===== src/rtl/output_layer_mac_if.sv =====
// Streaming interface between the output-layer MAC and its neighbours.
//   s_valid/s_ready : input beat handshake (activation, weight, bias)
//   s_act/s_wgt     : signed Q-format activation and weight
//   s_bias          : signed bias, used only on the first beat of a neuron
//   m_valid/m_ready : result handshake towards the softmax normalizer
//   m_data          : non-negative neuron result, same Q format
//   m_index         : neuron index of m_data
//   m_last          : marks the final neuron of the layer
// master = producer of beats / consumer of results, slave = the MAC.
interface output_layer_mac_if #(
    parameter int DATA_W = 16,
    parameter int N_OUT  = 10
);
    localparam int IDX_W = (N_OUT > 1) ? $clog2(N_OUT) : 1;

    logic                     s_valid;
    logic                     s_ready;
    logic signed [DATA_W-1:0] s_act;
    logic signed [DATA_W-1:0] s_wgt;
    logic signed [DATA_W-1:0] s_bias;
    logic                     m_valid;
    logic                     m_ready;
    logic        [DATA_W-1:0] m_data;
    logic        [IDX_W-1:0]  m_index;
    logic                     m_last;

    modport master (
        output s_valid, s_act, s_wgt, s_bias, m_ready,
        input  s_ready, m_valid, m_data, m_index, m_last
    );

    modport slave (
        input  s_valid, s_act, s_wgt, s_bias, m_ready,
        output s_ready, m_valid, m_data, m_index, m_last
    );
endinterface


===== src/rtl/output_layer_mac.sv =====
// Output-layer multiply-accumulate: for each neuron, accumulates N_IN
// act*wgt products, adds the bias, rounds half-up back to DATA_W, applies
// ReLU and saturation, then presents one result per neuron in index order.
// Ports:
//   i_clk   : clock
//   i_rst_n : synchronous active-low reset
//   bus     : output_layer_mac_if slave (input beats in, neuron results out)
module output_layer_mac #(
    parameter int DATA_W = 16,
    parameter int FRAC   = 12,
    parameter int N_IN   = 8,
    parameter int N_OUT  = 10,
    parameter int ACC_W  = 40
) (
    input  logic               i_clk,
    input  logic               i_rst_n,
    output_layer_mac_if.slave  bus
);
    localparam int K_W   = (N_IN > 1) ? $clog2(N_IN) : 1;
    localparam int IDX_W = (N_OUT > 1) ? $clog2(N_OUT) : 1;
    localparam logic [K_W-1:0]   K_LAST   = K_W'(N_IN - 1);
    localparam logic [IDX_W-1:0] CNT_LAST = IDX_W'(N_OUT - 1);
    localparam logic signed [ACC_W-1:0] HALF =
        {{(ACC_W-1){1'b0}}, 1'b1} << (FRAC - 1);
    localparam logic signed [ACC_W-1:0] MAXV =
        {{(ACC_W-DATA_W+1){1'b0}}, {(DATA_W-1){1'b1}}};

    if (ACC_W < 2*DATA_W + $clog2(N_IN) + 1) begin : g_bad_acc_w
        $error("output_layer_mac: ACC_W too narrow for DATA_W/N_IN");
    end
    if (N_IN < 2 || N_OUT < 2) begin : g_bad_dims
        $error("output_layer_mac: N_IN and N_OUT must be >= 2");
    end

    typedef enum logic [1:0] {ACC, FINAL, OUT} state_t;

    state_t                   r_state;
    state_t                   w_next;
    logic [K_W-1:0]           r_k;
    logic [IDX_W-1:0]         r_cnt;
    logic signed [ACC_W-1:0]  r_acc;
    logic signed [DATA_W-1:0] r_bias;
    logic                     r_m_valid;
    logic [DATA_W-1:0]        r_m_data;
    logic [IDX_W-1:0]         r_m_index;
    logic                     r_m_last;

    logic                       w_s_ready;
    logic                       w_hs;
    logic signed [2*DATA_W-1:0] w_prod;
    logic signed [ACC_W-1:0]    w_prod_ext;
    logic signed [ACC_W-1:0]    w_bias_sh;
    logic signed [ACC_W-1:0]    w_t;
    logic signed [ACC_W-1:0]    w_r;
    logic [DATA_W-1:0]          w_result;

    // Datapath: full-precision product, bias aligned to 2*FRAC fraction bits.
    assign w_prod     = bus.s_act * bus.s_wgt;
    assign w_prod_ext = {{(ACC_W-2*DATA_W){w_prod[2*DATA_W-1]}}, w_prod};
    assign w_bias_sh  = {{(ACC_W-DATA_W-FRAC){r_bias[DATA_W-1]}}, r_bias, {FRAC{1'b0}}};
    assign w_t        = r_acc + w_bias_sh;
    assign w_r        = (w_t + HALF) >>> FRAC;

    always_comb begin
        w_result = w_r[DATA_W-1:0];
        if (w_r[ACC_W-1]) begin
            w_result = '0;
        end else if (w_r > MAXV) begin
            w_result = {1'b0, {(DATA_W-1){1'b1}}};
        end
    end

    assign w_hs = bus.s_valid && (r_state == ACC);

    always_comb begin
        w_next    = r_state;
        w_s_ready = 1'b0;
        case (r_state)
            ACC: begin
                w_s_ready = 1'b1;
                if (w_hs && r_k == K_LAST) begin
                    w_next = FINAL;
                end
            end
            FINAL: w_next = OUT;
            OUT: begin
                if (r_m_valid && bus.m_ready) begin
                    w_next = ACC;
                end
            end
            default: w_next = ACC;
        endcase
    end

    always_ff @(posedge i_clk) begin
        if (!i_rst_n) begin
            r_state   <= ACC;
            r_k       <= '0;
            r_cnt     <= '0;
            r_acc     <= '0;
            r_bias    <= '0;
            r_m_valid <= 1'b0;
            r_m_data  <= '0;
            r_m_index <= '0;
            r_m_last  <= 1'b0;
        end else begin
            r_state <= w_next;
            case (r_state)
                ACC: begin
                    if (w_hs) begin
                        // First beat overwrites so no clear cycle is needed.
                        if (r_k == '0) begin
                            r_acc  <= w_prod_ext;
                            r_bias <= bus.s_bias;
                        end else begin
                            r_acc <= r_acc + w_prod_ext;
                        end
                        r_k <= (r_k == K_LAST) ? '0 : r_k + 1'b1;
                    end
                end
                FINAL: begin
                    r_m_data  <= w_result;
                    r_m_index <= r_cnt;
                    r_m_last  <= (r_cnt == CNT_LAST);
                    r_m_valid <= 1'b1;
                end
                OUT: begin
                    if (r_m_valid && bus.m_ready) begin
                        r_m_valid <= 1'b0;
                        r_m_last  <= 1'b0;
                        r_cnt     <= (r_cnt == CNT_LAST) ? '0 : r_cnt + 1'b1;
                    end
                end
                default: ;
            endcase
        end
    end

    assign bus.s_ready = w_s_ready;
    assign bus.m_valid = r_m_valid;
    assign bus.m_data  = r_m_data;
    assign bus.m_index = r_m_index;
    assign bus.m_last  = r_m_last;
endmodule

===== src/flat_wrapper.sv =====
// flat-port wrapper written by rule: the top's interface ports become plain ports
module output_layer_mac_flat 
#(
    parameter int DATA_W = 16,
    parameter int FRAC   = 12,
    parameter int N_IN   = 8,
    parameter int N_OUT  = 10,
    parameter int ACC_W  = 40
)
  (i_clk, i_rst_n, bus_s_valid, bus_s_act, bus_s_wgt, bus_s_bias, bus_m_ready, bus_s_ready, bus_m_valid, bus_m_data, bus_m_index, bus_m_last);
  output_layer_mac_if #(.DATA_W(DATA_W), .N_OUT(N_OUT)) bus_i ();
  input  logic i_clk;
  input  logic i_rst_n;
  input wire logic [$bits(bus_i.s_valid)-1:0] bus_s_valid;
  input wire logic [$bits(bus_i.s_act)-1:0] bus_s_act;
  input wire logic [$bits(bus_i.s_wgt)-1:0] bus_s_wgt;
  input wire logic [$bits(bus_i.s_bias)-1:0] bus_s_bias;
  input wire logic [$bits(bus_i.m_ready)-1:0] bus_m_ready;
  output wire logic [$bits(bus_i.s_ready)-1:0] bus_s_ready;
  output wire logic [$bits(bus_i.m_valid)-1:0] bus_m_valid;
  output wire logic [$bits(bus_i.m_data)-1:0] bus_m_data;
  output wire logic [$bits(bus_i.m_index)-1:0] bus_m_index;
  output wire logic [$bits(bus_i.m_last)-1:0] bus_m_last;
  assign bus_i.s_valid = bus_s_valid;
  assign bus_i.s_act = bus_s_act;
  assign bus_i.s_wgt = bus_s_wgt;
  assign bus_i.s_bias = bus_s_bias;
  assign bus_i.m_ready = bus_m_ready;
  assign bus_s_ready = bus_i.s_ready;
  assign bus_m_valid = bus_i.m_valid;
  assign bus_m_data = bus_i.m_data;
  assign bus_m_index = bus_i.m_index;
  assign bus_m_last = bus_i.m_last;
  output_layer_mac #(.DATA_W(DATA_W), .FRAC(FRAC), .N_IN(N_IN), .N_OUT(N_OUT), .ACC_W(ACC_W)) u_core (.i_clk(i_clk), .i_rst_n(i_rst_n), .bus(bus_i));
endmodule

===== config.mk =====
export PLATFORM = ihp-sg13g2
export DESIGN_NAME = output_layer_mac_flat
export DESIGN_NICKNAME = d
export VERILOG_FILES = /design/src/rtl/output_layer_mac_if.sv /design/src/rtl/output_layer_mac.sv /design/src/flat_wrapper.sv
export SDC_FILE = /design/constraint.sdc
export NUM_CORES = 1
export LEC_CHECK = 0
export BUFFER_PORTS_ARGS = -buffer_cell sg13g2_buf_2
export CORE_UTILIZATION = 60
export DETAILED_ROUTE_END_ITERATION = 10
export PLACE_DENSITY = 0.82
export SYNTH_ARGS = -nofsm -noshare
export SYNTH_HDL_FRONTEND = slang
export SYNTH_SLANG_ARGS = --single-unit
export TNS_END_PERCENT = 5

===== constraint.sdc =====
create_clock -name i_clk -period 11.7 [get_ports i_clk]
set_clock_uncertainty 0.2 [all_clocks]
set_input_delay 2.34 -clock i_clk [delete_from_list [all_inputs] [get_ports i_clk]]
set_output_delay 2.34 -clock i_clk [all_outputs]
set_load 0.05 [all_outputs]

==> flow_summary.json, run 1 <==
{
  "drtAntennaViolNets": 0,
  "synthTopCellsByArea": "xnor2_1, dfrbpq_1, nand2_1, o21ai_1, xor2_1",
  "stdcell_count": 3599,
  "synth_xor_area_share_pct": 21.7,
  "cp_max_fo": 8,
  "start_kind": "input pin",
  "synth_largest_area_cell": "xnor2_1",
  "grt_setup_unrepaired": "false",
  "cts_resized": 0,
  "io_pins": 75,
  "gr-usage-all-layers_pct": 11.5,
  "maxSlewHeadroom_pct": 82.1,
  "setup_viol_count_final": 0,
  "critPathBufInv": 6,
  "finalInstanceArea_sq_um": 39400,
  "die_area_sq_um": 84800,
  "maxCapViolCount": 0,
  "grt-ovfl-total": 0,
  "grt_max_degree": 17,
  "synth_comb_area_leader": "simple AND/OR/NAND/NOR gates",
  "final_nets": 3643,
  "multi_input_area_sq_um": 31000,
  "setup_tns_ns": 0,
  "critPathMaxStageDelay_ns": 0.34,
  "yosys.cell_count.top_type": "nand2_1",
  "post-cts-setup-buffer-count": 0,
  "failed_checks": "max-fanout violations",
  "synthToLayoutAreaGrowth_pct": 0.185,
  "syn_avg_cell_area_sq_um": 11.0,
  "cts-root-buf": "buf_8",
  "drive_above_1_share_pct": 3.39,
  "hold_viol": 0,
  "place_area_sq_um": 38600,
  "core_sq_um": 64800,
  "clk_latency_ns": 0.31,
  "initial_core_util_pct": 60.7,
  "fmax_ghz": 0.111,
  "dp_hpwl_mm": 62.7,
  "antenna_found_initial": 0,
  "io_buffers": 73,
  "holdBufCountCts": 0,
  "cpMostUsedCell": "xnor2_1",
  "grt_pass1_wl_mm": 124,
  "wl_metal2_mm": 37.7,
  "slowest_stage": "xnor2_1",
  "clk_pin_slew_ns": 0.03,
  "utilization_pct": 60.9,
  "dr.first_iter.drc_count": 1446,
  "path_class": "in -> reg",
  "dr_wl_metal3_mm": 34.0,
  "outcome": "finished with violations",
  "placementRows": 67,
  "end_kind": "flop",
  "clk_path_buf_depth": 2,
  "synth.top_cell.area_share_pct": 15.9,
  "via_per_inst": 6.29,
  "ys_types": 44,
  "muxShareOfSynthArea_pct": 2.96,
  "worst_slew_pin_slew_ns": 0.449,
  "vias": 22700,
  "netlist_area_sq_um": 39400,
  "ys.flop_type": "dfrbpq_1",
  "drv_fanout": 1,
  "syn_inst": 3586,
  "cts_inserted_buffers": 17,
  "drc": 0,
  "synth_simple_gate_area_share_pct": 32.8,
  "n_fill_cell": 3868,
  "clkSinkCount": 86,
  "gp_congestion": 0.488,
  "htree_levels": 4,
  "ys_seq_area_share_pct": 10.7,
  "drt-total-wl_mm": 75.5,
  "wl_per_cell_um": 21.0,
  "synth_compound_area_share_pct": 21.3,
  "regArea_sq_um": 4210,
  "fp.dieW_um": 291,
  "worstPathRequired_ns": 11.69,
  "diodes": 0,
  "fin_crit_ns": 8.97,
  "drt_first_pass_iters": 7,
  "cts_tree": "done",
  "hold_class": "reg -> reg",
  "worstPathArrival_ns": 8.95,
  "n_tap_cell": 0,
  "placedCellCount": 3572,
  "period_share_pct": 76.7,
  "dr_wl_metal4_mm": 3.73,
  "fp.dieH_um": 291,
  "path_delay_family": "compound AO/OA/AOI/OAI gates",
  "slew_violations": 0,
  "grt_pass1_vias": 21500,
  "yosys-top-cells-count": "nand2_1, xnor2_1, o21ai_1, nor2_1, buf_1",
  "yosys_warnings": 1,
  "ys_seq_elements": 86
}
## final timing paths
path | slack [ns] | endpoint | startpoint | cells after the start
max reg2reg | 5.46 | u_core.r_acc[34]$_SDFFE_PN0P_ | u_core.r_acc[0]$_SDFFE_PN0P_ | 36
min | 0.08 | u_core.bus.m_data[2]$_SDFFE_PN0P_ | u_core.bus.m_data[2]$_SDFFE_PN0P_ | 2
min reg2reg | 0.08 | u_core.bus.m_data[2]$_SDFFE_PN0P_ | u_core.bus.m_data[2]$_SDFFE_PN0P_ | 2
max | 2.73 | u_core.r_acc[34]$_SDFFE_PN0P_ | bus_s_wgt[2] | 40
## cell usage in the layout (no fill, tap or decap), types with 73 or more instances in the layout
cell        n
xnor2_1   431
a21o_1     78
nand3_1   105
buf_2      73
nand2_1   533
buf_1     209
inv_1     120
xor2_1    158
or2_1      86
a22oi_1    94
nor2_1    279
nor3_1     80
dfrbpq_1   86
tiehi      86
o21ai_1   370
nand2b_1   96
a21oi_1   237
and2_1    103
## cell families after synthesis
group	after synthesis
flops	86
simple gates	1515
mux	63
other cells	2
xor+xnor	589
buf+inv	492
compound gates	839
## per-stage QoR
stage / hold slack (ns) / setup WS (ns)
global route: 0.105 / 2.10
floorplan: 0.0887 / 3.95
global placement: 0.0725 / 2.79
finish: 0.0840 / 2.73
detailed placement: 0.0765 / 2.56
CTS: 0.0848 / 2.86
## layer usage
layer   vias to the layer above  share of wire, %  track usage, %
Metal5                        -             0.095               0
Metal4                       16               4.9           0.464
Metal3                      584                45            18.6
Metal2                    10100                50            27.7
Metal1                    11900                 -               -
## registers in the layout (all words and copies together) (netlist names)
| signal | cells |
|---|---|
| u_core.r_acc | 40 |
| u_core.r_bias | 16 |
| u_core.bus.m_data | 15 |
| u_core.r_k | 3 |
| u_core.r_state | 2 |
| u_core.r_cnt | 4 |
| u_core.bus.m_index | 4 |
| u_core.bus.m_valid | 1 |
| u_core.bus.m_last | 1 |
## worst min-delay path, stage by stage, from the launching register on
cell and delay, ns:
dfrbpq_1 0.17, nand2_1 0.04, o21ai_1 0.04
## area by class of cell
class | count | share of cell area, %
repair buffers | 282 | 5.53
inverters | 111 | 1.54
clock buffers | 17 | 1.90
multi-input cells | 3006 | 78.6
clock inverters | 10 | 0.138
tie cells | 87 | 1.60
flip-flops and latches | 86 | 10.7
Power of run 1 is left out: the tool's default activity adds up to more than one toggle a clock period on the data nets, which glitch-free logic cannot reach.
==> inputs of run 2 (changes only) <==
==> constraint.sdc (replaced) <==
create_clock -name i_clk -period 8.75 [get_ports i_clk]
set_clock_uncertainty 0.2 [all_clocks]
set_input_delay 1.75 -clock i_clk [delete_from_list [all_inputs] [get_ports i_clk]]
set_output_delay 1.75 -clock i_clk [all_outputs]
set_load 0.05 [all_outputs]
==> run 2 against run 1 <==
The run still ends with max-fanout violations unresolved. Critical path depth is 2 lower. Cell area is 0.16% higher. Count of clock-buffer cells in the layout stayed put. Global-route usage is 0.084 points lower. Worst setup slack worse by 2.1 ns. Utilization is 0.095 points higher. Cell count is 0.19% higher. Die area stayed put. Flip-flop and latch count stayed put. Non-clock buffer count is 7 higher. Via count is 0.38% higher. Worst hold slack worse by 0.0029 ns.
==> flow_summary.json, run 2 (synthesized netlist as in run 1, its figures left out) <==
{
  "cts_inserted_buffers": 17,
  "setup_viol_count_final": 0,
  "start_kind": "input pin",
  "clkSinkCount": 86,
  "fp.dieW_um": 291,
  "die_area_sq_um": 84800,
  "drive_above_1_share_pct": 3.55,
  "critPathMaxStageDelay_ns": 0.33,
  "slowest_stage": "o21ai_1",
  "grt_pass1_wl_mm": 123,
  "period_share_pct": 92.3,
  "drc": 0,
  "drt_first_pass_iters": 8,
  "gp_congestion": 0.504,
  "holdBufCountCts": 0,
  "placementRows": 67,
  "setup_tns_ns": 0,
  "clk_path_buf_depth": 2,
  "layout_commonest_cell": "nand2_1",
  "end_kind": "flop",
  "core_sq_um": 64800,
  "cts_tree": "done",
  "final_nets": 3650,
  "fin_crit_ns": 8.07,
  "maxCapViolCount": 0,
  "worstPathRequired_ns": 8.72,
  "antenna_found_initial": 0,
  "htree_levels": 4,
  "cp_max_fo": 8,
  "wl_per_cell_um": 20.8,
  "dp_hpwl_mm": 62.7,
  "most-common-layout-cells": "nand2_1, xnor2_1, o21ai_1, nor2_1, a21oi_1",
  "dr.first_iter.drc_count": 1352,
  "maxSlewHeadroom_pct": 80.9,
  "gr-usage-all-layers_pct": 11.4,
  "highest_layer": "Metal5",
  "drtAntennaViolNets": 0,
  "cts-root-buf": "buf_8",
  "grt_setup_unrepaired": "false",
  "slew_violations": 0,
  "n_tap_cell": 0,
  "failed_checks": "max-fanout violations",
  "grt_max_degree": 17,
  "wl_metal2_mm": 37.7,
  "io_pins": 75,
  "grt-ovfl-total": 0,
  "fp.dieH_um": 291,
  "worst_slew_pin_slew_ns": 0.478,
  "clk_pin_slew_ns": 0.03,
  "dr_wl_metal3_mm": 34.1,
  "worstPathArrival_ns": 8.05,
  "diodes": 0,
  "dr_wl_metal4_mm": 3.36,
  "hold_viol": 0,
  "vias": 22700,
  "initial_core_util_pct": 60.7,
  "grt_pass1_vias": 21400,
  "cts_resized": 0,
  "cpMostUsedCell": "o21ai_1",
  "regMostFlops": "u_core.r_acc",
  "largest_register_ffs": 40,
  "whs_ns": 0.0811,
  "clk_latency_ns": 0.30,
  "hold_class": "reg -> reg",
  "via_per_inst": 6.31,
  "post-cts-setup-buffer-count": 0,
  "drv_fanout": 1,
  "fmax_ghz": 0.124,
  "synthToLayoutAreaGrowth_pct": 0.341,
  "drt-total-wl_mm": 75.2,
  "path_class": "in -> reg",
  "outcome": "finished with violations",
  "io_buffers": 73
}
-- run 2: changes by cell type in the layout (fill, tap and decap cells not counted) --
cell / previous run / this run
buf_1: 209 / 210
buf_2: 73 / 79
-- run 2: final timing paths --
path / start / cells after the start / to / slack (ns)
hold reg to reg: u_core.bus.m_data[4]$_SDFFE_PN0P_ / 2 / u_core.bus.m_data[4]$_SDFFE_PN0P_ / 0.08
hold / removal: u_core.bus.m_data[4]$_SDFFE_PN0P_ / 2 / u_core.bus.m_data[4]$_SDFFE_PN0P_ / 0.08
setup reg to reg: u_core.r_acc[0]$_SDFFE_PN0P_ / 36 / u_core.r_acc[38]$_SDFFE_PN0P_ / 2.66
setup / recovery: bus_s_wgt[4] / 38 / u_core.r_acc[38]$_SDFFE_PN0P_ / 0.68
-- run 2: metrics by stage --
step / util, % / setup slack, ns / cells / instance area [sq um]
floorplan: - / 1.59 / 3671 / 40000
global placement: 59.7 / 0.667 / 3579 / 38700
detailed placement: 59.7 / 0.518 / 3579 / 38700
CTS: 61.0 / 0.815 / 3606 / 39500
global route: 61.0 / 0.0934 / 3606 / 39500
finish: 61.0 / 0.676 / 3606 / 39500
-- run 2: layer usage --
layer	global-route usage, %	vias up
Metal1	-	11900
Metal2	27.4	10200
Metal3	18.8	619
Metal4	0.121	2
Metal5	0	-
-- run 2: cell type report --
class,instances,area (sq um)
clock buffers,17,749
tie cells,87,631
inverters,111,606
fillers,3801,25300
multi-input cells,3006,31000
flip-flops and latches,86,4210
repair buffers,289,2240
clock inverters,10,54.4
-- run 2: worst max-delay path: cells and delay by family --
kind,cells,cell delay [ns]
AO/OA/AOI/OAI,20,3.14
XOR/XNOR,6,1.28
buffers and inverters,4,0.59
multiplexers,1,0.19
AND/OR/NAND/NOR,7,1.09
Power of run 2 is left out for the same reason.
==> inputs of run 3 (changes only) <==
--- a/config.mk
+++ b/config.mk
@@ -8,6 +8,8 @@
 export BUFFER_PORTS_ARGS = -buffer_cell sg13g2_buf_2
 export CORE_UTILIZATION = 60
 export DETAILED_ROUTE_END_ITERATION = 10
+export GPL_ROUTABILITY_DRIVEN = 0
+export GPL_TIMING_DRIVEN = 0
 export PLACE_DENSITY = 0.82
 export SYNTH_ARGS = -nofsm -noshare
 export SYNTH_HDL_FRONTEND = slang
==> run 3 against run 2 <==
The run still ends with max-fanout violations unresolved. Non-clock buffer count increased by 330. Flip-flop and latch count stayed put. Maximum frequency down 3.1%. Critical path type unchanged. Highest routed layer unchanged. Sequential share of layout area fell by 0.80 points. First-iteration DRC count up 60%. Register-to-register slack worse by 0.35 ns. Utilization increased by 4.9 points. Via count rose by 8.7%. Cell count increased by 9.2%.
==> flow_summary.json, run 3 (synthesized netlist as in run 1, its figures left out) <==
{
  "outcome": "finished with violations",
  "failed_checks": "max-fanout violations",
  "drc": 0,
  "largest_register_ffs": 40,
  "slew_violations": 0,
  "cp_max_fo": 8,
  "period_share_pct": 95.3,
  "clk_path_buf_depth": 2,
  "timing.rr.start": "u_core.r_acc[0]$_SDFFE_PN0P_",
  "pre_cts_ws_ns": -0.135,
  "grt-ovfl-total": 0,
  "rr_endpoint": "u_core.r_acc[38]$_SDFFE_PN0P_",
  "maxCapViolCount": 0,
  "layout_setup_ws_ns": 0.413,
  "drtAntennaViolNets": 0,
  "rr_worst_depth": 49,
  "htree_levels": 4,
  "drv_fanout": 1,
  "maxSlewHeadroom_pct": 86.3,
  "clk_latency_ns": 0.30,
  "path_class": "in -> reg",
  "cts_inserted_buffers": 17,
  "wl_metal2_mm": 43.5,
  "fmax_ghz": 0.120,
  "hold_end": "u_core.bus.m_data[3]$_SDFFE_PN0P_",
  "critPathBufInv": 16,
  "most-common-layout-cells": "nand2_1, buf_1, xnor2_1, o21ai_1, nor2_1",
  "placementRows": 67,
  "dr_wl_metal4_mm": 10.8,
  "vias": 24700,
  "drt_first_pass_iters": 5,
  "grt_pass1_vias": 22700,
  "holdBufCountCts": 0,
  "dp_hpwl_mm": 77.0,
  "via_per_inst": 6.28,
  "dr_wl_metal3_mm": 37.6,
  "diodes": 0,
  "hold_class": "reg -> reg",
  "final_nets": 3980,
  "holdPathStages": 2,
  "regToRegSetupSlack_ns": 2.31,
  "initial_core_util_pct": 60.7,
  "core_sq_um": 64800,
  "clkSinkCount": 86,
  "layout_commonest_cell": "nand2_1",
  "grt_max_degree": 17,
  "regMostFlops": "u_core.r_acc",
  "drive_above_1_share_pct": 5.92,
  "hold_viol": 0,
  "cpMostUsedCell": "a221oi_1",
  "cts-root-buf": "buf_8",
  "setup_viol_count_final": 0,
  "end_kind": "flop",
  "fp.dieH_um": 291,
  "grt_pass1_wl_mm": 144,
  "slowest_stage": "mux2_1",
  "worst_slew_pin_slew_ns": 0.343,
  "hp-start": "u_core.bus.m_data[3]$_SDFFE_PN0P_",
  "wl_per_cell_um": 23.4,
  "cts_tree": "done",
  "critPathMaxStageDelay_ns": 0.22,
  "worstPathArrival_ns": 8.30,
  "n_tap_cell": 0,
  "clk_pin_slew_ns": 0.03,
  "n_fill_cell": 3626,
  "drt-total-wl_mm": 92.0,
  "synthToLayoutAreaGrowth_pct": 8.44,
  "io_buffers": 46,
  "gr-usage-all-layers_pct": 13.9,
  "fin_crit_ns": 8.34,
  "antenna_found_initial": 0,
  "fp.dieW_um": 291,
  "die_area_sq_um": 84800,
  "io_pins": 75,
  "dr.first_iter.drc_count": 2164,
  "path_delay_family": "compound AO/OA/AOI/OAI gates",
  "worstPathRequired_ns": 8.72,
  "start_kind": "input pin"
}
## run 3: cell types whose count changed in the layout (fill, tap and decap cells not counted), sizes merged
cell / before / now
buf: 306 / 636
## run 3: stage by stage
| stage | util (%) | hold WS (ns) | cell area (sq um) | instances | setup TNS (ns) |
|---|---|---|---|---|---|
| 4_1_cts | 65.4 | 0.0831 | 42400 | 3905 | 0 |
| 2_1_floorplan | - | 0.0887 | 40000 | 3671 | 0 |
| 3_5_place_dp | 64.1 | 0.0754 | 41600 | 3878 | -0.447 |
| 3_3_place_gp | 62.3 | 0.0708 | 40400 | 3717 | 0 |
| 5_1_grt | 65.9 | 0.0952 | 42700 | 3936 | -0.0255 |
| 6_report | 65.9 | 0.0808 | 42700 | 3936 | 0 |
## run 3: layout make-up
cell class	instances	area (sq um)	area share, %
repair buffers	238	1860	4.35
inverters	111	606	1.42
multi-input cells	3006	31000	72.7
flip-flops and latches	86	4210	9.87
tie cells	87	631	1.48
clock inverters	10	54.4	0.128
plain buffers	381	3530	8.27
clock buffers	17	749	1.76
## run 3: how the worst max path moves through the flow
stage | endpoint | start | cells past startpoint
detailed placement | u_core.r_acc[38]$_SDFFE_PN0P_ | bus_s_wgt[3] | 51
finish | u_core.r_acc[38]$_SDFFE_PN0P_ | bus_s_act[4] | 50
floorplan | u_core.r_acc[38]$_SDFFE_PN0P_ | bus_s_wgt[4] | 45
CTS | u_core.r_acc[38]$_SDFFE_PN0P_ | bus_s_wgt[3] | 52
global placement | u_core.r_acc[37]$_SDFFE_PN0P_ | bus_s_act[7] | 41
global route | u_core.r_acc[38]$_SDFFE_PN0P_ | bus_s_wgt[1] | 50
## run 3: worst min-delay path, cell delays in order, from the launching register on
cell and delay (ns):
dfrbpq_1 0.17, nand2_1 0.04, o21ai_1 0.04
## run 3: what timing repair did
item / in CTS / in global routing
resized for setup: 0 / 19
setup endpoints to repair: 0 / 11
setup buffers: 0 / 31
hold endpoints to repair: 0 / 0
## run 3: per-layer routing
metal   share of wire, %  global-route usage (%)  up-vias
Metal1                 -                       -    12600
Metal2                47                    34.7    10900
Metal3                41                    20.5     1220
Metal4                12                    1.97       14
Metal5             0.073                       0        -
Power of run 3 is left out for the same reason.
